[config.mk]
export PLATFORM = asap7
export DESIGN_NAME = lsu_ctrl_flat
export DESIGN_NICKNAME = d
export VERILOG_FILES = /design/src/rtl/lsu_ctrl_pkg.sv /design/src/rtl/lsu_ctrl_if.sv /design/src/rtl/lsu_timeout_cnt.sv /design/src/rtl/lsu_ctrl.sv /design/src/flat_wrapper.sv
export SDC_FILE = /design/constraint.sdc
export NUM_CORES = 1
export LEC_CHECK = 0
export ABC_AREA = 1
export BUFFER_PORTS_ARGS = -buffer_cell BUFx2_ASAP7_75t_R
export CORE_UTILIZATION = 40
export CORNER = BC
export CTS_CLUSTER_DIAMETER = 30
export DETAILED_ROUTE_END_ITERATION = 8
export GPL_TIMING_DRIVEN = 0
export HOLD_SLACK_MARGIN = 6.0
export PLACE_DENSITY = 0.66
export SLEW_MARGIN = 20
export SYNTH_ARGS = -nofsm -noshare
export SYNTH_HDL_FRONTEND = slang
export SYNTH_SLANG_ARGS = --single-unit
[constraint.sdc]
# times in ps, capacitances in fF
create_clock -name clk -period 220 [get_ports clk]
set_clock_uncertainty 10 [all_clocks]
set_input_delay 11 -clock clk [delete_from_list [all_inputs] [get_ports clk]]
set_output_delay 11 -clock clk [all_outputs]
set_load 2 [all_outputs]
[src/rtl/lsu_ctrl_pkg.sv]
// Shared LSU definitions: FSM state encoding and the load/store ALU op codes
// that the execute-stage decoder also uses.
package lsu_ctrl_pkg;

  typedef enum logic [1:0] {
    LSU_IDLE = 2'd0,
    LSU_REQ  = 2'd1,
    LSU_RSP  = 2'd2,
    LSU_DONE = 2'd3
  } lsu_state_e;

  localparam logic [4:0]  LSU_OP_LW           = 5'b10100;
  localparam logic [4:0]  LSU_OP_SW           = 5'b10101;
  localparam int unsigned LSU_TIMEOUT_DEFAULT = 16;

  function automatic logic lsu_is_mem_op(input logic [4:0] op,
                                         input logic [4:0] op_lw,
                                         input logic [4:0] op_sw);
    return (op == op_lw) || (op == op_sw);
  endfunction

endpackage

[src/rtl/lsu_ctrl_if.sv]
// Data-bus interface between the LSU (master) and the memory/bus fabric (slave).
interface lsu_ctrl_if;
  logic        bus_req_o;
  logic        bus_we_o;
  logic [31:0] bus_addr_o;
  logic [31:0] bus_wdata_o;
  logic        bus_gnt_i;
  logic        bus_rvalid_i;
  logic [31:0] bus_rdata_i;

  modport master (
    output bus_req_o, bus_we_o, bus_addr_o, bus_wdata_o,
    input  bus_gnt_i, bus_rvalid_i, bus_rdata_i
  );

  modport slave (
    input  bus_req_o, bus_we_o, bus_addr_o, bus_wdata_o,
    output bus_gnt_i, bus_rvalid_i, bus_rdata_i
  );
endinterface

[src/rtl/lsu_timeout_cnt.sv]
// Saturating wait counter; o_expired flags the cycle in which the count reaches LIMIT.
module lsu_timeout_cnt #(
  parameter int unsigned LIMIT = 16
) (
  input  logic clk,
  input  logic rst,
  input  logic i_clear,
  input  logic i_enable,
  output logic o_expired
);
  localparam int unsigned     CW      = $clog2(LIMIT + 1);
  localparam logic [CW-1:0]   LIMIT_C = CW'(LIMIT);

  logic [CW-1:0] r_cnt;
  logic [CW-1:0] w_cnt_inc;

  assign w_cnt_inc = r_cnt + CW'(1);
  assign o_expired = i_enable & (w_cnt_inc == LIMIT_C);

  always_ff @(posedge clk) begin
    if (rst || i_clear) begin
      r_cnt <= '0;
    end else if (i_enable && (r_cnt != LIMIT_C)) begin
      r_cnt <= w_cnt_inc;
    end
  end
endmodule

[src/rtl/lsu_ctrl.sv]
// Load/store unit controller: stalls the pipeline around a single bus access.
// Optional build macro LSU_MISALIGN_CHECK_EN rejects non-word-aligned accesses.
module lsu_ctrl
  import lsu_ctrl_pkg::*;
#(
  parameter int unsigned TIMEOUT_CYCLES = LSU_TIMEOUT_DEFAULT,
  parameter logic [4:0]  OP_LW          = LSU_OP_LW,
  parameter logic [4:0]  OP_SW          = LSU_OP_SW
) (
  input  logic        clk,
  input  logic        rst,
  input  logic        valid_i,
  input  logic        mem_en_i,
  input  logic [4:0]  alu_op_i,
  input  logic [31:0] alu_out_i,
  input  logic [31:0] store_data_i,
  output logic        stall_o,
  output logic        wb_valid_o,
  output logic [31:0] wb_data_o,
  output logic        err_o,
  lsu_ctrl_if.master  bus
);
  localparam logic [1:0] S_IDLE = LSU_IDLE;
  localparam logic [1:0] S_REQ  = LSU_REQ;
  localparam logic [1:0] S_RSP  = LSU_RSP;
  localparam logic [1:0] S_DONE = LSU_DONE;

  logic [1:0]  r_state;
  logic [31:0] r_addr;
  logic [31:0] r_wdata;
  logic [31:0] r_rdata;
  logic        r_we;
  logic        r_err;

  logic [1:0]  w_state_next;
  logic        w_mem_acc;
  logic        w_misalign;
  logic        w_cnt_clr;
  logic        w_cnt_en;
  logic        w_expired;
  logic        w_bus_act;

  assign w_mem_acc = valid_i & mem_en_i & lsu_is_mem_op(alu_op_i, OP_LW, OP_SW);

`ifdef LSU_MISALIGN_CHECK_EN
  assign w_misalign = (alu_out_i[1:0] != 2'b00);
`else
  logic w_unused_lsb;
  assign w_misalign   = 1'b0;
  assign w_unused_lsb = ^alu_out_i[1:0];
`endif

  assign w_cnt_en = (r_state == S_REQ) | (r_state == S_RSP);

  lsu_timeout_cnt #(
    .LIMIT (TIMEOUT_CYCLES)
  ) u_timeout_cnt (
    .clk       (clk),
    .rst       (rst),
    .i_clear   (w_cnt_clr),
    .i_enable  (w_cnt_en),
    .o_expired (w_expired)
  );

  // A grant or response in the same cycle as expiry still completes normally.
  always_comb begin
    w_state_next = r_state;
    w_cnt_clr    = 1'b0;
    unique case (r_state)
      S_IDLE: begin
        if (w_mem_acc) begin
          w_state_next = w_misalign ? S_DONE : S_REQ;
          w_cnt_clr    = ~w_misalign;
        end
      end
      S_REQ: begin
        if (bus.bus_gnt_i) begin
          w_state_next = r_we ? S_DONE : S_RSP;
          w_cnt_clr    = ~r_we;
        end else if (w_expired) begin
          w_state_next = S_DONE;
        end
      end
      S_RSP: begin
        if (bus.bus_rvalid_i || w_expired) begin
          w_state_next = S_DONE;
        end
      end
      default: w_state_next = S_IDLE;
    endcase
  end

  always_ff @(posedge clk) begin
    if (rst) begin
      r_state <= S_IDLE;
      r_addr  <= '0;
      r_wdata <= '0;
      r_rdata <= '0;
      r_we    <= 1'b0;
      r_err   <= 1'b0;
    end else begin
      r_state <= w_state_next;
      if ((r_state == S_IDLE) && w_mem_acc) begin
        r_addr  <= {alu_out_i[31:2], 2'b00};
        r_wdata <= store_data_i;
        r_we    <= (alu_op_i == OP_SW);
        r_err   <= w_misalign;
      end
      if ((r_state == S_REQ) && !bus.bus_gnt_i && w_expired) begin
        r_err <= 1'b1;
      end
      if (r_state == S_RSP) begin
        if (bus.bus_rvalid_i) begin
          r_rdata <= bus.bus_rdata_i;
        end else if (w_expired) begin
          r_err <= 1'b1;
        end
      end
    end
  end

  // Outputs are forced low while rst is held, even before the registers clear.
  always_comb begin
    stall_o    = 1'b0;
    wb_valid_o = 1'b0;
    wb_data_o  = '0;
    err_o      = 1'b0;
    if (!rst) begin
      unique case (r_state)
        S_IDLE: begin
          if (w_mem_acc) begin
            stall_o = 1'b1;
          end else if (valid_i) begin
            wb_valid_o = 1'b1;
            wb_data_o  = alu_out_i;
          end
        end
        S_REQ, S_RSP: stall_o = 1'b1;
        default: begin
          err_o      = r_err;
          wb_valid_o = ~r_we & ~r_err;
          wb_data_o  = (~r_we & ~r_err) ? r_rdata : '0;
        end
      endcase
    end
  end

  assign w_bus_act       = ~rst & (r_state == S_REQ);
  assign bus.bus_req_o   = w_bus_act;
  assign bus.bus_we_o    = w_bus_act & r_we;
  assign bus.bus_addr_o  = w_bus_act ? r_addr  : '0;
  assign bus.bus_wdata_o = w_bus_act ? r_wdata : '0;
endmodule

[src/flat_wrapper.sv]
// flat-port wrapper written by rule: the top's interface ports become plain ports
module lsu_ctrl_flat import lsu_ctrl_pkg::*;
#(
  parameter int unsigned TIMEOUT_CYCLES = LSU_TIMEOUT_DEFAULT,
  parameter logic [4:0]  OP_LW          = LSU_OP_LW,
  parameter logic [4:0]  OP_SW          = LSU_OP_SW
)
  (clk, rst, valid_i, mem_en_i, alu_op_i, alu_out_i, store_data_i, stall_o, wb_valid_o, wb_data_o, err_o, bus_bus_req_o, bus_bus_we_o, bus_bus_addr_o, bus_bus_wdata_o, bus_bus_gnt_i, bus_bus_rvalid_i, bus_bus_rdata_i);
  lsu_ctrl_if bus_i ();
  input  logic clk;
  input  logic rst;
  input  logic valid_i;
  input  logic mem_en_i;
  input  logic [4:0] alu_op_i;
  input  logic [31:0] alu_out_i;
  input  logic [31:0] store_data_i;
  output logic stall_o;
  output logic wb_valid_o;
  output logic [31:0] wb_data_o;
  output logic err_o;
  output wire logic [$bits(bus_i.bus_req_o)-1:0] bus_bus_req_o;
  output wire logic [$bits(bus_i.bus_we_o)-1:0] bus_bus_we_o;
  output wire logic [$bits(bus_i.bus_addr_o)-1:0] bus_bus_addr_o;
  output wire logic [$bits(bus_i.bus_wdata_o)-1:0] bus_bus_wdata_o;
  input wire logic [$bits(bus_i.bus_gnt_i)-1:0] bus_bus_gnt_i;
  input wire logic [$bits(bus_i.bus_rvalid_i)-1:0] bus_bus_rvalid_i;
  input wire logic [$bits(bus_i.bus_rdata_i)-1:0] bus_bus_rdata_i;
  assign bus_bus_req_o = bus_i.bus_req_o;
  assign bus_bus_we_o = bus_i.bus_we_o;
  assign bus_bus_addr_o = bus_i.bus_addr_o;
  assign bus_bus_wdata_o = bus_i.bus_wdata_o;
  assign bus_i.bus_gnt_i = bus_bus_gnt_i;
  assign bus_i.bus_rvalid_i = bus_bus_rvalid_i;
  assign bus_i.bus_rdata_i = bus_bus_rdata_i;
  lsu_ctrl #(.TIMEOUT_CYCLES(TIMEOUT_CYCLES), .OP_LW(OP_LW), .OP_SW(OP_SW)) u_core (.clk(clk), .rst(rst), .valid_i(valid_i), .mem_en_i(mem_en_i), .alu_op_i(alu_op_i), .alu_out_i(alu_out_i), .store_data_i(store_data_i), .stall_o(stall_o), .wb_valid_o(wb_valid_o), .wb_data_o(wb_data_o), .err_o(err_o), .bus(bus_i));
endmodule
; ---- Word-level counts from Yosys, hierarchy flattened
; Cells that the tools add are included.
[classes]
bitwise = 10
muxes = 29
reduce_logical = 13
add_sub_neg = 1
n_eq_ne = 9
[ops]
columns = cell, count
row1 = $mux W32, 6
row2 = $pmux W32 S2, 1
row3 = $eq A5 B5 Y1 const B, 3
row4 = $mux W1, 14
row5 = $mux W2, 4
row6 = $and A1 B1 Y1, 6
row7 = $pmux W1 S2, 3
row8 = $pmux W2 S3, 1
row9 = $add A5 B1 Y5 const B, 1
row10 = $ne A5 B5 Y1 const B, 1
row11 = $logic_and A1 B1 Y1, 4
row12 = $logic_or A1 B1 Y1, 3
row13 = $ne A3 B2 Y1 const B, 1
row14 = $not A1 Y1, 3
row15 = $reduce_and A3 Y1, 1
row16 = $reduce_or A3 Y1, 1
row17 = $eq A2 B1 Y1 const B, 1
row18 = $eq A2 B2 Y1 const B, 1
row19 = $logic_not A2 Y1, 1
row20 = $ne A2 B1 Y1 const B, 1
row21 = $ne A2 B2 Y1 const B, 1
row22 = $reduce_and A2 Y1, 1
row23 = $reduce_or A2 Y1, 1
row24 = $logic_not A1 Y1, 1
row25 = $or A1 B1 Y1, 1
[word_totals]
in_bits = 107
ff_bits = 103
out_inout_bits = 101

; ---- Logic depth before layout (Yosys ltp)
; Gate-level depths: netlist of the first run.
[depth]
depth_word = 9
mapped_depth = 8
depth_no_buf = 7

; ---- By module
; From an unflattened synthesis of the first run, not the netlist that was laid out.
[hier_totals]
cells_unflattened = 782
hier_area_um2 = 99.771
[modules_own_cells]
columns = module, area_each_um2, seq_area_each_um2, cells_per_inst, instances
row1 = lsu_ctrl, 94.887, 28.577, 743, 1
row2 = lsu_timeout_cnt, 4.884, 1.458, 39, 1

; ---- Least setup slack after synthesis of the first run
; OpenSTA, ideal clock, no wires.
[synth_timing]
kind = register to output
start = register u_core.r_state[0]
end = output port bus_bus_addr_o[14]
arrival_ps = 163.1
required_ps = 199.0
path_slack_ps = 35.9
stages_incl_launch_ff = 6
cell_sequence = DFFHQNx1 INVx2 NAND2x1 NOR2x1 BUFx2 AND2x2
[synth_via]
elab_chain_len = 3
[synth_lines]
columns = item, line
row1 = "start, declared", lsu_ctrl.sv:28  ; logic [1:0] r_state;
row2 = "start signal, assigned", lsu_ctrl.sv:102  ; r_state <= w_state_next;
row3 = $eq A2 B1 Y1, lsu_ctrl.sv:148  ; assign w_bus_act = ~rst & (r_state == S_REQ);
row4 = $and A1 B1 Y1, lsu_ctrl.sv:148
row5 = net bus_bus_req_o, flat_wrapper.sv:21  ; output wire logic [$bits(bus_i.bus_req_o)-1:0] bus_bus_req_o;
row6 = $mux W32, lsu_ctrl.sv:151  ; assign bus.bus_addr_o = w_bus_act ? r_addr : '0;
row7 = "end, declared", flat_wrapper.sv:23  ; output wire logic [$bits(bus_i.bus_addr_o)-1:0] bus_bus_addr_o;
; The timed path passes the listed nets, and every way through them passes these cells.

; ---- Worst setup path after layout of the first run
[layout_timing]
start = register u_core.r_state[0]
end = output port wb_data_o[13]
[layout_via]
elab_chain_len = 4
elab_cells_between_ends = 6
[layout_lines]
columns = item, line
row1 = $eq A2 B2 Y1 / $eq A2 B1 Y1 (equally long branches), lsu_ctrl.sv:129  ; unique case (r_state)
row2 = $reduce_or A2 Y1, --
row3 = $pmux W32 S2 (*), lsu_ctrl.sv:129
row4 = $mux W32 (*), lsu_ctrl.sv:128  ; if (!rst) begin
row5 = "end, declared", flat_wrapper.sv:19  ; output logic [31:0] wb_data_o;
; Every way passes the cells marked *; elsewhere a longest branch is shown, timed or not.

==> summary.txt, run 1 <==
Die
  – DIE AREA: 313 um2
  – Die width: 17.7 um
  – Site Rows: 57
  – Starting Density: 40.8%
  – Vert. Die Dim: 17.7 um
  – Core area: 241 um2
  – Io pins: 208

Yosys
  – Syn Std Cell Area: 98.4 um2
  – FFs w/ async S/R, synth: 0%
  – Synthesis-stage register bit count: 103
  – Post-synthesis compound-gate area fraction: 27.7%
  – Adder-Cell Fraction of Synth Area: 0%
  – Yosys cell types: 27
  – Main combinational cell family by area after synthesis: simple AND/OR/NAND/NOR gates
  – Synth Flop Type: DFFHQNx1
  – Dominant cell type by area after synthesis: DFFHQNx1
  – Syn_area_per_cell: 0.129 um2
  – Post-synth top area share: 30.5%
  – Post-synthesis simple-gate area fraction: 30.6%
  – Post-synth top cells: AOI21x1, DFFHQNx1, AND2x2
  – Cell count after synthesis: 762
  – Largest cells by area after synthesis: DFFHQNx1, AOI21x1, NAND2x2
  – XOR/XNOR Fraction of Synth Area: 0.489%
  – Synthesis Warnings: 1
  – Seq/Total Area, Yosys: 30.5%
  – Top-count cell post-synth: AOI21x1

Critical path
  – Worst r2r src: u_core.r_state[0]
  – Instance count on the critical path: 7
  – Worst Setup End Kind: output pin
  – CP Data Arrival Time: 220 ps
  – CP most frequent cell: BUFx6f
  – Worst Setup SP: u_core.r_state[0]
  – Reg2Reg Capture Point: u_core.r_wdata[23]
  – Worst-path maximum fanout: 8
  – CP required: 199 ps
  – Slowest cell on crit path: DFFHQNx2
  – Kind of cell adding the most delay to the critical path: buffers and inverters
  – CP Buf/Inv Count: 4
  – Setup CP Type: reg2out
  – Worst Reg-to-Reg Cells: 8
  – Worst reg2reg setup slack: 5 ps
  – Critical Path Sink: wb_data_o[13]
  – Critical Path Start Type: flop
  – Critical path's largest stage delay: 52 ps
  – Cells along the critical path: BUFx6f -> NOR2x2 -> INVx4 -> BUFx6f -> OR4x1 -> AOI21x1 -> BUFx3

Timing
  – Final period util: 109%
  – Final worst slack: -20.5 ps
  – Hold WS: 8.77 ps
  – Final Hold Fails: 0
  – Min cycle time layout: 241 ps
  – Worst Max-Slew Pin Slew: 75.6 ps
  – Highest clock rate: 4160 MHz
  – Setup violators final: 92
  – RSZ-0062 raised after global routing: true
  – Worst slew margin: 76.4%
  – Max-slew violation count: 0

Final layout
  – Final Instance Count excl. Fillers: 1511
  – Share of cells above drive strength 1: 65.6%
  – Final Util: 67.0%
  – Ant. Diodes: 0
  – Layout area overhead: 63.9%
  – Final #Nets: 1500

Place
  – Port Buf Inserts: 204
  – DPL Wire Length: 1.94 mm
  – Routability Congestion: 0.553
  – DP Cell Count: 1081
  – Worst slack, placed: 2.68 ps

CTS
  – Clock Latency Late Sink: 51 ps
  – Clk slew on worst S/H paths: 24 ps
  – H-tree depth: 3
  – CTS tree: done
  – CTS buffer count: 9
  – CTS max path bufs: 2
  – Root Buffer: BUFx4
  – Clock sink total: 103

Power
  – Maximum VDD drop: 0.00504 V
  – PwrDens: 11700 nW/um2
  – Leakage Power: 127 nW

Detailed routing
  – DRC errors left: 0
  – TritonRoute pass-1 iters: 4
  – DR vias/cell: 6.26
  – Antenna Nets Post-Route: 0
  – Routed vias: 9465
  – Post-DR wirelength/cell: 2.08 um
  – Number of DRC markers in iteration 0: 115
  – Total Wirelength: 3.14 mm

Global routing
  – Total global routing overflow: 0
  – GRT Overall Usage: 10.7%
  – Largest net degree at the start of global routing: 17
  – First-pass GRT wire length: 4.28 mm
  – Vias in the first global route: 8424

Status
  – Failing checks: setup timing
  – Status: finished with violations

Min path
  – HP Class: in2reg

Job
  – Max capacitance violation total: 0
-- report_power, final --
group          total [mW]  internal [mW]  switching (mW)
clock               0.465          0.205           0.260
combinational       0.664          0.324           0.340
sequential          0.757          0.740          0.0168
-- worst register-to-register path, stage by stage, from the launching register on --
cell and delay, ps:
DFFHQNx2 51, BUFx3 18, NAND2x2 9, BUFx3 17
NOR2x2 34, BUFx12f 33, NAND2x2 9, BUFx2 14
AOI21x1 9
-- sequential cells by signal (all words and copies together), names as in the netlist --
signal                      cells
u_core.r_addr                  30
u_core.r_err                    1
u_core.r_rdata                 32
u_core.r_state                  2
u_core.r_wdata                 32
u_core.r_we                     1
u_core.u_timeout_cnt.r_cnt      5
-- how the worst min path moves through the flow --
stage	end	cells past startpoint	start	slack (ps)
2_1_floorplan	u_core.r_addr[10]	2	alu_out_i[10]	4
3_3_place_gp	u_core.r_rdata[6]	2	bus_bus_rdata_i[6]	18
3_5_place_dp	u_core.r_rdata[28]	2	bus_bus_rdata_i[28]	18
4_1_cts	u_core.r_addr[5]	3	alu_out_i[5]	-35
5_1_grt	u_core.r_wdata[22]	7	store_data_i[22]	7
6_report	u_core.r_we	7	alu_op_i[4]	9
-- cell type report --
class,instances,area [um2]
plain buffers,70,8.70
clock buffers,12,1.66
clock inverters,3,0.277
fillers,1118,79.7
inverters,80,3.66
multi-input cells,509,61.8
flip-flops and latches,103,30.0
well taps,114,3.32
tie cells,2,0.0875
repair buffers,618,51.8
-- kinds of logic (layout without fill, tap and decap cells) --
| family | count (synthesis) | after routing |
|---|---|---|
| DFF | 103 | 103 |
| other | 1 | 2 |
| and+or+nand+nor | 267 | 268 |
| xor gates and xnor gates | 3 | 3 |
| AOI/OAI and AO/OA | 238 | 238 |
| buffers and inverters | 150 | 783 |
-- layer usage --
layer  wire [um]  GRT usage [%]  vias up
M4           285           3.86      122
M2          1120           23.3     5071
M1             -              -     3738
M3          1600           21.5      534
M7             0              0        -
M6             0              0        0
M5           127           3.18        0
-- timing repair --
action / 4_1_cts / 5_1_grt
gates resized for setup: 330 / 33
cloned: 11 / 1
pin swaps: 5 / 5
endpoints found under the hold margin: 103 / 100
hold buffers: 225 / 163
endpoints found under the setup margin: 98 / 100
setup buffers: 13 / 4
-- cell usage in the layout, fill, tap and decap left out, drive strengths merged --
cell type,count
AOI211,1
INV,83
XOR2,3
AND3,2
AO21,2
AOI21,134
BUF,700
DFFHQN,103
AND2,101
NAND3,36
NOR2,13
OR2,1
OR4,32
NAND2,82
OAI21,67
OA21,34
TIELO,2
OR3,1
-- stage by stage --
step	TNS, ps	cell area [um2]	power [mW]
2_1_floorplan	0	98.5	1.10
3_3_place_gp	0	117	1.21
3_5_place_dp	0	117	1.21
4_1_cts	-853	148	1.79
5_1_grt	-1844	161	1.93
6_report	-1159	161	1.89
(Power assumes the default switching activity.)
==> run 2, diff against run 1 <==
CORE_UTILIZATION = 55   (was 40)
PLACE_DENSITY = 0.85   (was 0.66)
TNS_END_PERCENT = 5   (was unset)
==> run 2 against run 1 <==
The run still ends with setup timing unresolved. Sequential power hardly changed. Wire length is 8.2% higher. Utilization is 19 points higher. Worst hold slack worse by 0.78 ps. Largest power group unchanged. Cell count is 1.5% lower. Global-route usage is 3.5 points higher. Flip-flop and latch count stayed put. Die area is 24% lower. Sequential share of layout area is 1.1 points higher. Via count is 5.8% higher.
==> summary.txt, run 2 (synthesis gave the netlist of run 1 again) <==
Status
  – Failing checks: setup timing
  – Status: finished with violations

Timing
  – Min cycle time layout: 243 ps (+2.92 ps)
  – Max-slew violation count: 0 (unchanged)
  – Hold WS: 7.99 ps (-0.777 ps)
  – Final worst slack: -23.5 ps (-2.92 ps)
  – Final period util: 111% (+1.3 points)
  – Worst Max-Slew Pin Slew: 75.0 ps (-0.564 ps)
  – Setup violators final: 99 (+7.6%)
  – Highest clock rate: 4110 MHz (-1.2%)
  – Worst slew margin: 76.6% (+0.18 points)
  – RSZ-0062 raised after global routing: true
  – Final Hold Fails: 0 (unchanged)

Critical path
  – Setup CP Type: reg2out
  – Worst Setup End Kind: output pin
  – CP Data Arrival Time: 222 ps (+3 ps)
  – Worst Reg-to-Reg Cells: 8 (unchanged)
  – CP required: 199 ps (about the same)
  – Worst-path maximum fanout: 8 (unchanged)
  – Critical Path Start Type: flop

CTS
  – CTS buffer count: 9 (unchanged)
  – Clk slew on worst S/H paths: 26 ps (+2 ps)
  – H-tree depth: 3 (unchanged)
  – Clock sink total: 103 (unchanged)
  – Clock Latency Late Sink: 51 ps (about the same)
  – CTS tree: done
  – CTS max path bufs: 2 (unchanged)
  – Root Buffer: BUFx4

Die
  – Io pins: 208 (unchanged)
  – Core area: 176 um2 (-27%)
  – Vert. Die Dim: 15.4 um (-13%)
  – Die width: 15.4 um (-13%)
  – Starting Density: 55.8% (+15 points)
  – Site Rows: 49 (-14%)
  – DIE AREA: 236 um2 (-24%)

Detailed routing
  – Antenna Nets Post-Route: 0 (unchanged)
  – TritonRoute pass-1 iters: 6 (+2)
  – Post-DR wirelength/cell: 2.28 um (+9.8%)
  – Number of DRC markers in iteration 0: 190 (+65%)
  – Total Wirelength: 3.39 mm (+8.2%)
  – Routed vias: 10000 (+5.8%)
  – DR vias/cell: 6.73 (+7.4%)
  – DRC errors left: 0 (unchanged)

Global routing
  – M3 Use GR: 30.8% (+9.3 points)
  – Total global routing overflow: 0 (unchanged)
  – GRT M4 Usage: 4.45% (+0.58 points)
  – GRT Overall Usage: 14.2% (+3.5 points)
  – Largest net degree at the start of global routing: 17 (unchanged)
  – Gr busiest metal: M3
  – Vias in the first global route: 8556 (+1.6%)
  – First-pass GRT wire length: 4.21 mm (-1.7%)
  – M2 GRT Util: 29.2% (+5.8 points)

Final layout
  – Most frequent cells in the layout: BUFx2, AOI21x1, DFFHQNx1
  – Cell area after layout: 153 um2 (-5.5%)
  – Final #Nets: 1493 (-0.47%)
  – Layout area overhead: 55.0%
  – Final Instance Count excl. Fillers: 1489 (-1.5%)
  – Share of cells above drive strength 1: 65.3% (-0.36 points)
  – Most common cell after layout, fill and taps aside: BUFx2
  – Fill count: 613 (-45%)
  – Top Registers: u_core.r_rdata x32, u_core.r_wdata x32, u_core.r_addr x30
  – Ant. Diodes: 0 (unchanged)

Power
  – Sw frac: 32.3% (-0.36 points)
  – Clock power share: 27.3% (+2.6 points)
  – Switching Power: 0.610 mW (-1.0%)
  – Maximum VDD drop: 0.00672 V (+33%)
  – Sequential share of power: 40.2% (about the same)
  – PwrDens: 12400 nW/um2 (+5.9%)
  – Internal power: 1.28 mW (+0.61%)
  – Combinational Power Share: 32.6% (-2.6 points)
  – Leakage Power: 116 nW (-8.6%)
  – Tot Pwr: 1.89 mW (about the same)

Place
  – DPL Wire Length: 1.78 mm (-7.9%)
  – Worst slack, placed: 6.39 ps (+3.72 ps)
  – DP Cell Count: 1065 (-1.5%)
  – Routability Congestion: 0.593 (+7.1%)
  – Port Buf Inserts: 204 (unchanged)
  – Area after DPL: 116 um2 (-0.40%)

Min path
  – HP Class: in2reg
  – WHS Path Cells: 6 (-1)

Job
  – Max capacitance violation total: 0 (unchanged)
-- run 2: final cells by class --
| class | instances | area [um2] | share of cell area, % |
|---|---|---|---|
| multi-input cells | 510 | 58.7 | 38.5 |
| repair buffers | 610 | 46.7 | 30.6 |
| flip-flops and latches | 103 | 30.0 | 19.7 |
| plain buffers | 70 | 8.19 | 5.37 |
| inverters | 80 | 3.65 | 2.39 |
| well taps | 98 | 2.86 | 1.87 |
| clock buffers | 14 | 2.10 | 1.38 |
| clock inverters | 2 | 0.175 | 0.115 |
| tie cells | 2 | 0.0875 | 0.0574 |
-- run 2: stage by stage --
step                      setup TNS (ps)  utilization [%]
after detailed placement               0             65.9
after global routing               -1841             86.4
final                              -1325             86.4
after global placement                 0             65.9
after floorplan                        0                -
after CTS                           -826             79.5
-- run 2: layer usage --
layer	share of wire [%]	routed length (um)
M7	0	0
M6	0	0
M5	5.2	177
M4	12	397
M3	55	1850
M2	29	968
-- run 2: what timing repair did --
item                                    4_1_cts  5_1_grt
setup buffers                                 8        0
pin swaps                                     2        0
cloned                                       11        0
endpoints found under the setup margin       98      100
hold buffers                                224      165
resized for setup                           152        6
endpoints found under the hold margin       103       71
-- run 2: power groups by stage --
| stage | clock network [mW] | registers [mW] | logic (mW) |
|---|---|---|---|
| finish | 0.515 | 0.758 | 0.615 |
| global route | 0.527 | 0.759 | 0.630 |
| CTS | 0.507 | 0.756 | 0.549 |
| detailed placement | 0 | 0.787 | 0.423 |
| global placement | 0 | 0.787 | 0.421 |
| floorplan | 0 | 0.785 | 0.314 |
-- run 2: path summary, 6_finish.rpt --
check	from	endpoint	slack [ps]
setup reg to reg	u_core.r_state[0]	u_core.r_wdata[21]	-0.5
setup / recovery	u_core.r_state[0]	wb_data_o[2]	-23
hold reg to reg	u_core.r_addr[13]	u_core.r_addr[13]	34
hold / removal	bus_bus_rdata_i[4]	u_core.r_rdata[4]	8
-- run 2: worst max-delay path: stages, from the launching register on --
cell and delay, ps:
DFFHQNx2 53, BUFx6f 19, NOR2x2 10, INVx4 12, BUFx6f 18, OR4x1 26
AOI21x1 11, BUFx3 17
==> run 3, diff against run 2 <==
REMOVE_ABC_BUFFERS = 1   (was unset)
==> run 3 against run 2 <==
The run still ends with setup timing unresolved. First-iteration DRC count shrank 0.53%. Design area fell by 0.65%. Cell count down 2.3%. Die area is the same. Total power shrank 1.6%. Register-to-register slack worse by 17 ps. Via count down 0.69%. Critical path depth unchanged. Sequential share of layout area grew 0.14 points.
==> summary.txt, run 3 (synthesis gave the netlist of run 1 again) <==
Critical path
  – Cells along the critical path: BUFx6f -> INVx3 -> NAND2x2 -> NOR2x2 -> BUFx16f -> AND2x2 -> BUFx2
  – Worst Setup SP: u_core.r_state[0]
  – Slowest cell on crit path: DFFHQNx2
  – Critical Path Sink: bus_bus_addr_o[19]
  – Worst Setup End Kind: output pin
  – Worst-path maximum fanout: 40 (+32)
  – Worst reg2reg setup slack: -18 ps (-17 ps)
  – CP required: 199 ps (about the same)
  – Reg2Reg Capture Point: u_core.r_wdata[19]
  – Worst r2r src: u_core.r_state[1]
  – Setup CP Type: reg2out
  – CP Data Arrival Time: 242 ps (+19 ps)
  – Critical Path Start Type: flop
  – Worst Reg-to-Reg Cells: 9 (+1)
  – Critical path's largest stage delay: 50 ps (-3 ps)

Timing
  – Max-slew violation count: 0 (unchanged)
  – RSZ-0062 raised after global routing: true
  – Worst slew margin: 49.1% (-27 points)
  – Final Hold Fails: 0 (unchanged)
  – Final worst slack: -42.7 ps (-19.2 ps)
  – Worst Max-Slew Pin Slew: 163 ps (+87.8 ps)
  – Hold WS: 5.65 ps (-2.34 ps)
  – Highest clock rate: 3810 MHz (-7.3%)
  – Min cycle time layout: 263 ps (+19.2 ps)
  – Setup violators final: 129 (+30%)
  – Final period util: 119% (+8.7 points)

Die
  – Die width: 15.4 um (unchanged)
  – Starting Density: 55.8% (unchanged)
  – Io pins: 208 (unchanged)
  – Site Rows: 49 (unchanged)
  – DIE AREA: 236 um2 (unchanged)
  – Vert. Die Dim: 15.4 um (unchanged)
  – Core area: 176 um2 (unchanged)

Final layout
  – Final #Nets: 1460 (-2.2%)
  – Reg area: 30.1 um2 (about the same)
  – Most frequent cells in the layout: BUFx2, AOI21x1, DFFHQNx1
  – Top Registers: u_core.r_rdata x32, u_core.r_wdata x32, u_core.r_addr x30
  – Area of the multi-input gates: 59.7 um2 (+1.7%)
  – Final Instance Count excl. Fillers: 1455 (-2.3%)
  – Most common cell after layout, fill and taps aside: BUFx2
  – Ant. Diodes: 0 (unchanged)
  – Layout area overhead: 54.0%
  – Cell area after layout: 152 um2 (-0.65%)
  – Fill count: 615 (+0.33%)
  – Share of cells above drive strength 1: 65.3% (about the same)

Global routing
  – Total global routing overflow: 0 (unchanged)
  – Largest net degree at the start of global routing: 65 (+48)
  – Vias in the first global route: 8245 (-3.6%)
  – GRT Overall Usage: 12.9% (-1.3 points)
  – First-pass GRT wire length: 3.92 mm (-6.8%)

Place
  – Routability Congestion: 0.542 (-8.6%)
  – Worst slack, placed: -130 ps (-136 ps)
  – Area after DPL: 115 um2 (-1.4%)
  – Port Buf Inserts: 205 (+0.49%)
  – DP Cell Count: 1012 (-5.0%)
  – DPL Wire Length: 1.44 mm (-19%)

Power
  – Maximum VDD drop: 0.00595 V (-12%)
  – Leakage Power: 112 nW (-3.5%)
  – Tot Pwr: 1.86 mW (-1.6%)
  – PwrDens: 12300 nW/um2 (-0.91%)

CTS
  – H-tree depth: 3 (unchanged)
  – Clock sink total: 103 (unchanged)
  – CTS max path bufs: 2 (unchanged)
  – Clk slew on worst S/H paths: 24 ps (-2 ps)
  – CTS tree: done
  – CTS buffer count: 9 (unchanged)
  – Clock Latency Late Sink: 51 ps (about the same)
  – Root Buffer: BUFx4

Detailed routing
  – DR vias/cell: 6.84 (+1.6%)
  – Post-DR wirelength/cell: 2.31 um (+1.5%)
  – DRC errors left: 0 (unchanged)
  – Number of DRC markers in iteration 0: 189 (-0.53%)
  – Total Wirelength: 3.37 mm (-0.80%)
  – Routed vias: 9949 (-0.69%)
  – TritonRoute pass-1 iters: 6 (unchanged)
  – Antenna Nets Post-Route: 0 (unchanged)

Status
  – Status: finished with violations
  – Failing checks: setup timing

Min path
  – HP Class: in2reg

Job
  – Max capacitance violation total: 0 (unchanged)
==> run 3: cell types whose count changed in the layout (fill, tap and decap cells not counted), sizes merged <==
cell / previous run / this run
BUF: 694 / 656
OR2: 1 / 2
INV: 82 / 84
CKINVDC: 0 / 2
NOR2: 14 / 13
==> run 3: report_power, final <==
| part | internal, mW | switching [mW] | total (mW) |
|---|---|---|---|
| registers | 0.740 | 0.0180 | 0.758 |
| logic | 0.349 | 0.364 | 0.713 |
| clock network | 0.134 | 0.253 | 0.387 |
==> run 3: what timing repair did <==
item,in CTS,in global routing
setup buffers,13,21
hold endpoints to repair,103,91
setup endpoints to repair,193,160
hold buffers,211,178
pin swaps,5,26
cloned,2,4
resized for setup,33,61
==> run 3: metal layers <==
metal  wire [um]  part of all wire, %  global-route usage (%)
M4           376                   11                    4.33
M2           989                   29                    26.7
M3          1780                   53                    27.3
M5           221                  6.6                    4.36
M7             0                    0                       0
M6             0                    0                       0
==> run 3: cell type report <==
| type | count | area share (%) |
|---|---|---|
| tap | 98 | 1.89 |
| tie | 2 | 0.0577 |
| timing repair inverter | 3 | 0.356 |
| inverter | 80 | 2.68 |
| sequential | 103 | 19.8 |
| clock buffer | 12 | 0.808 |
| multi-input combinational | 510 | 39.4 |
| clock inverter | 3 | 0.144 |
| timing repair buffer | 644 | 34.8 |
==> run 3: worst min path at each step <==
stage                   startpoint            endpoint  cells after the start
2_1_floorplan                  rst   u_core.r_addr[10]                      1
3_3_place_gp   bus_bus_rdata_i[24]  u_core.r_rdata[24]                      2
3_5_place_dp   bus_bus_rdata_i[25]  u_core.r_rdata[25]                      2
4_1_cts               alu_out_i[4]    u_core.r_addr[4]                      3
5_1_grt                alu_op_i[1]   u_core.r_addr[26]                      6
6_report               alu_op_i[1]   u_core.r_addr[26]                      6
==> run 3: metrics by stage <==
step	setup TNS (ps)	utilization, %
floorplan	-31061	-
global placement	-77500	62.0
detailed placement	-10651	64.9
CTS	-1752	75.7
global route	-3465	85.9
finish	-3078	85.9
==> run 3: critical path: cells and delay by family, from the launching register on <==
kind,cells,cell delay [ps]
flops,1,50
simple gates,3,55
buf+inv,4,64
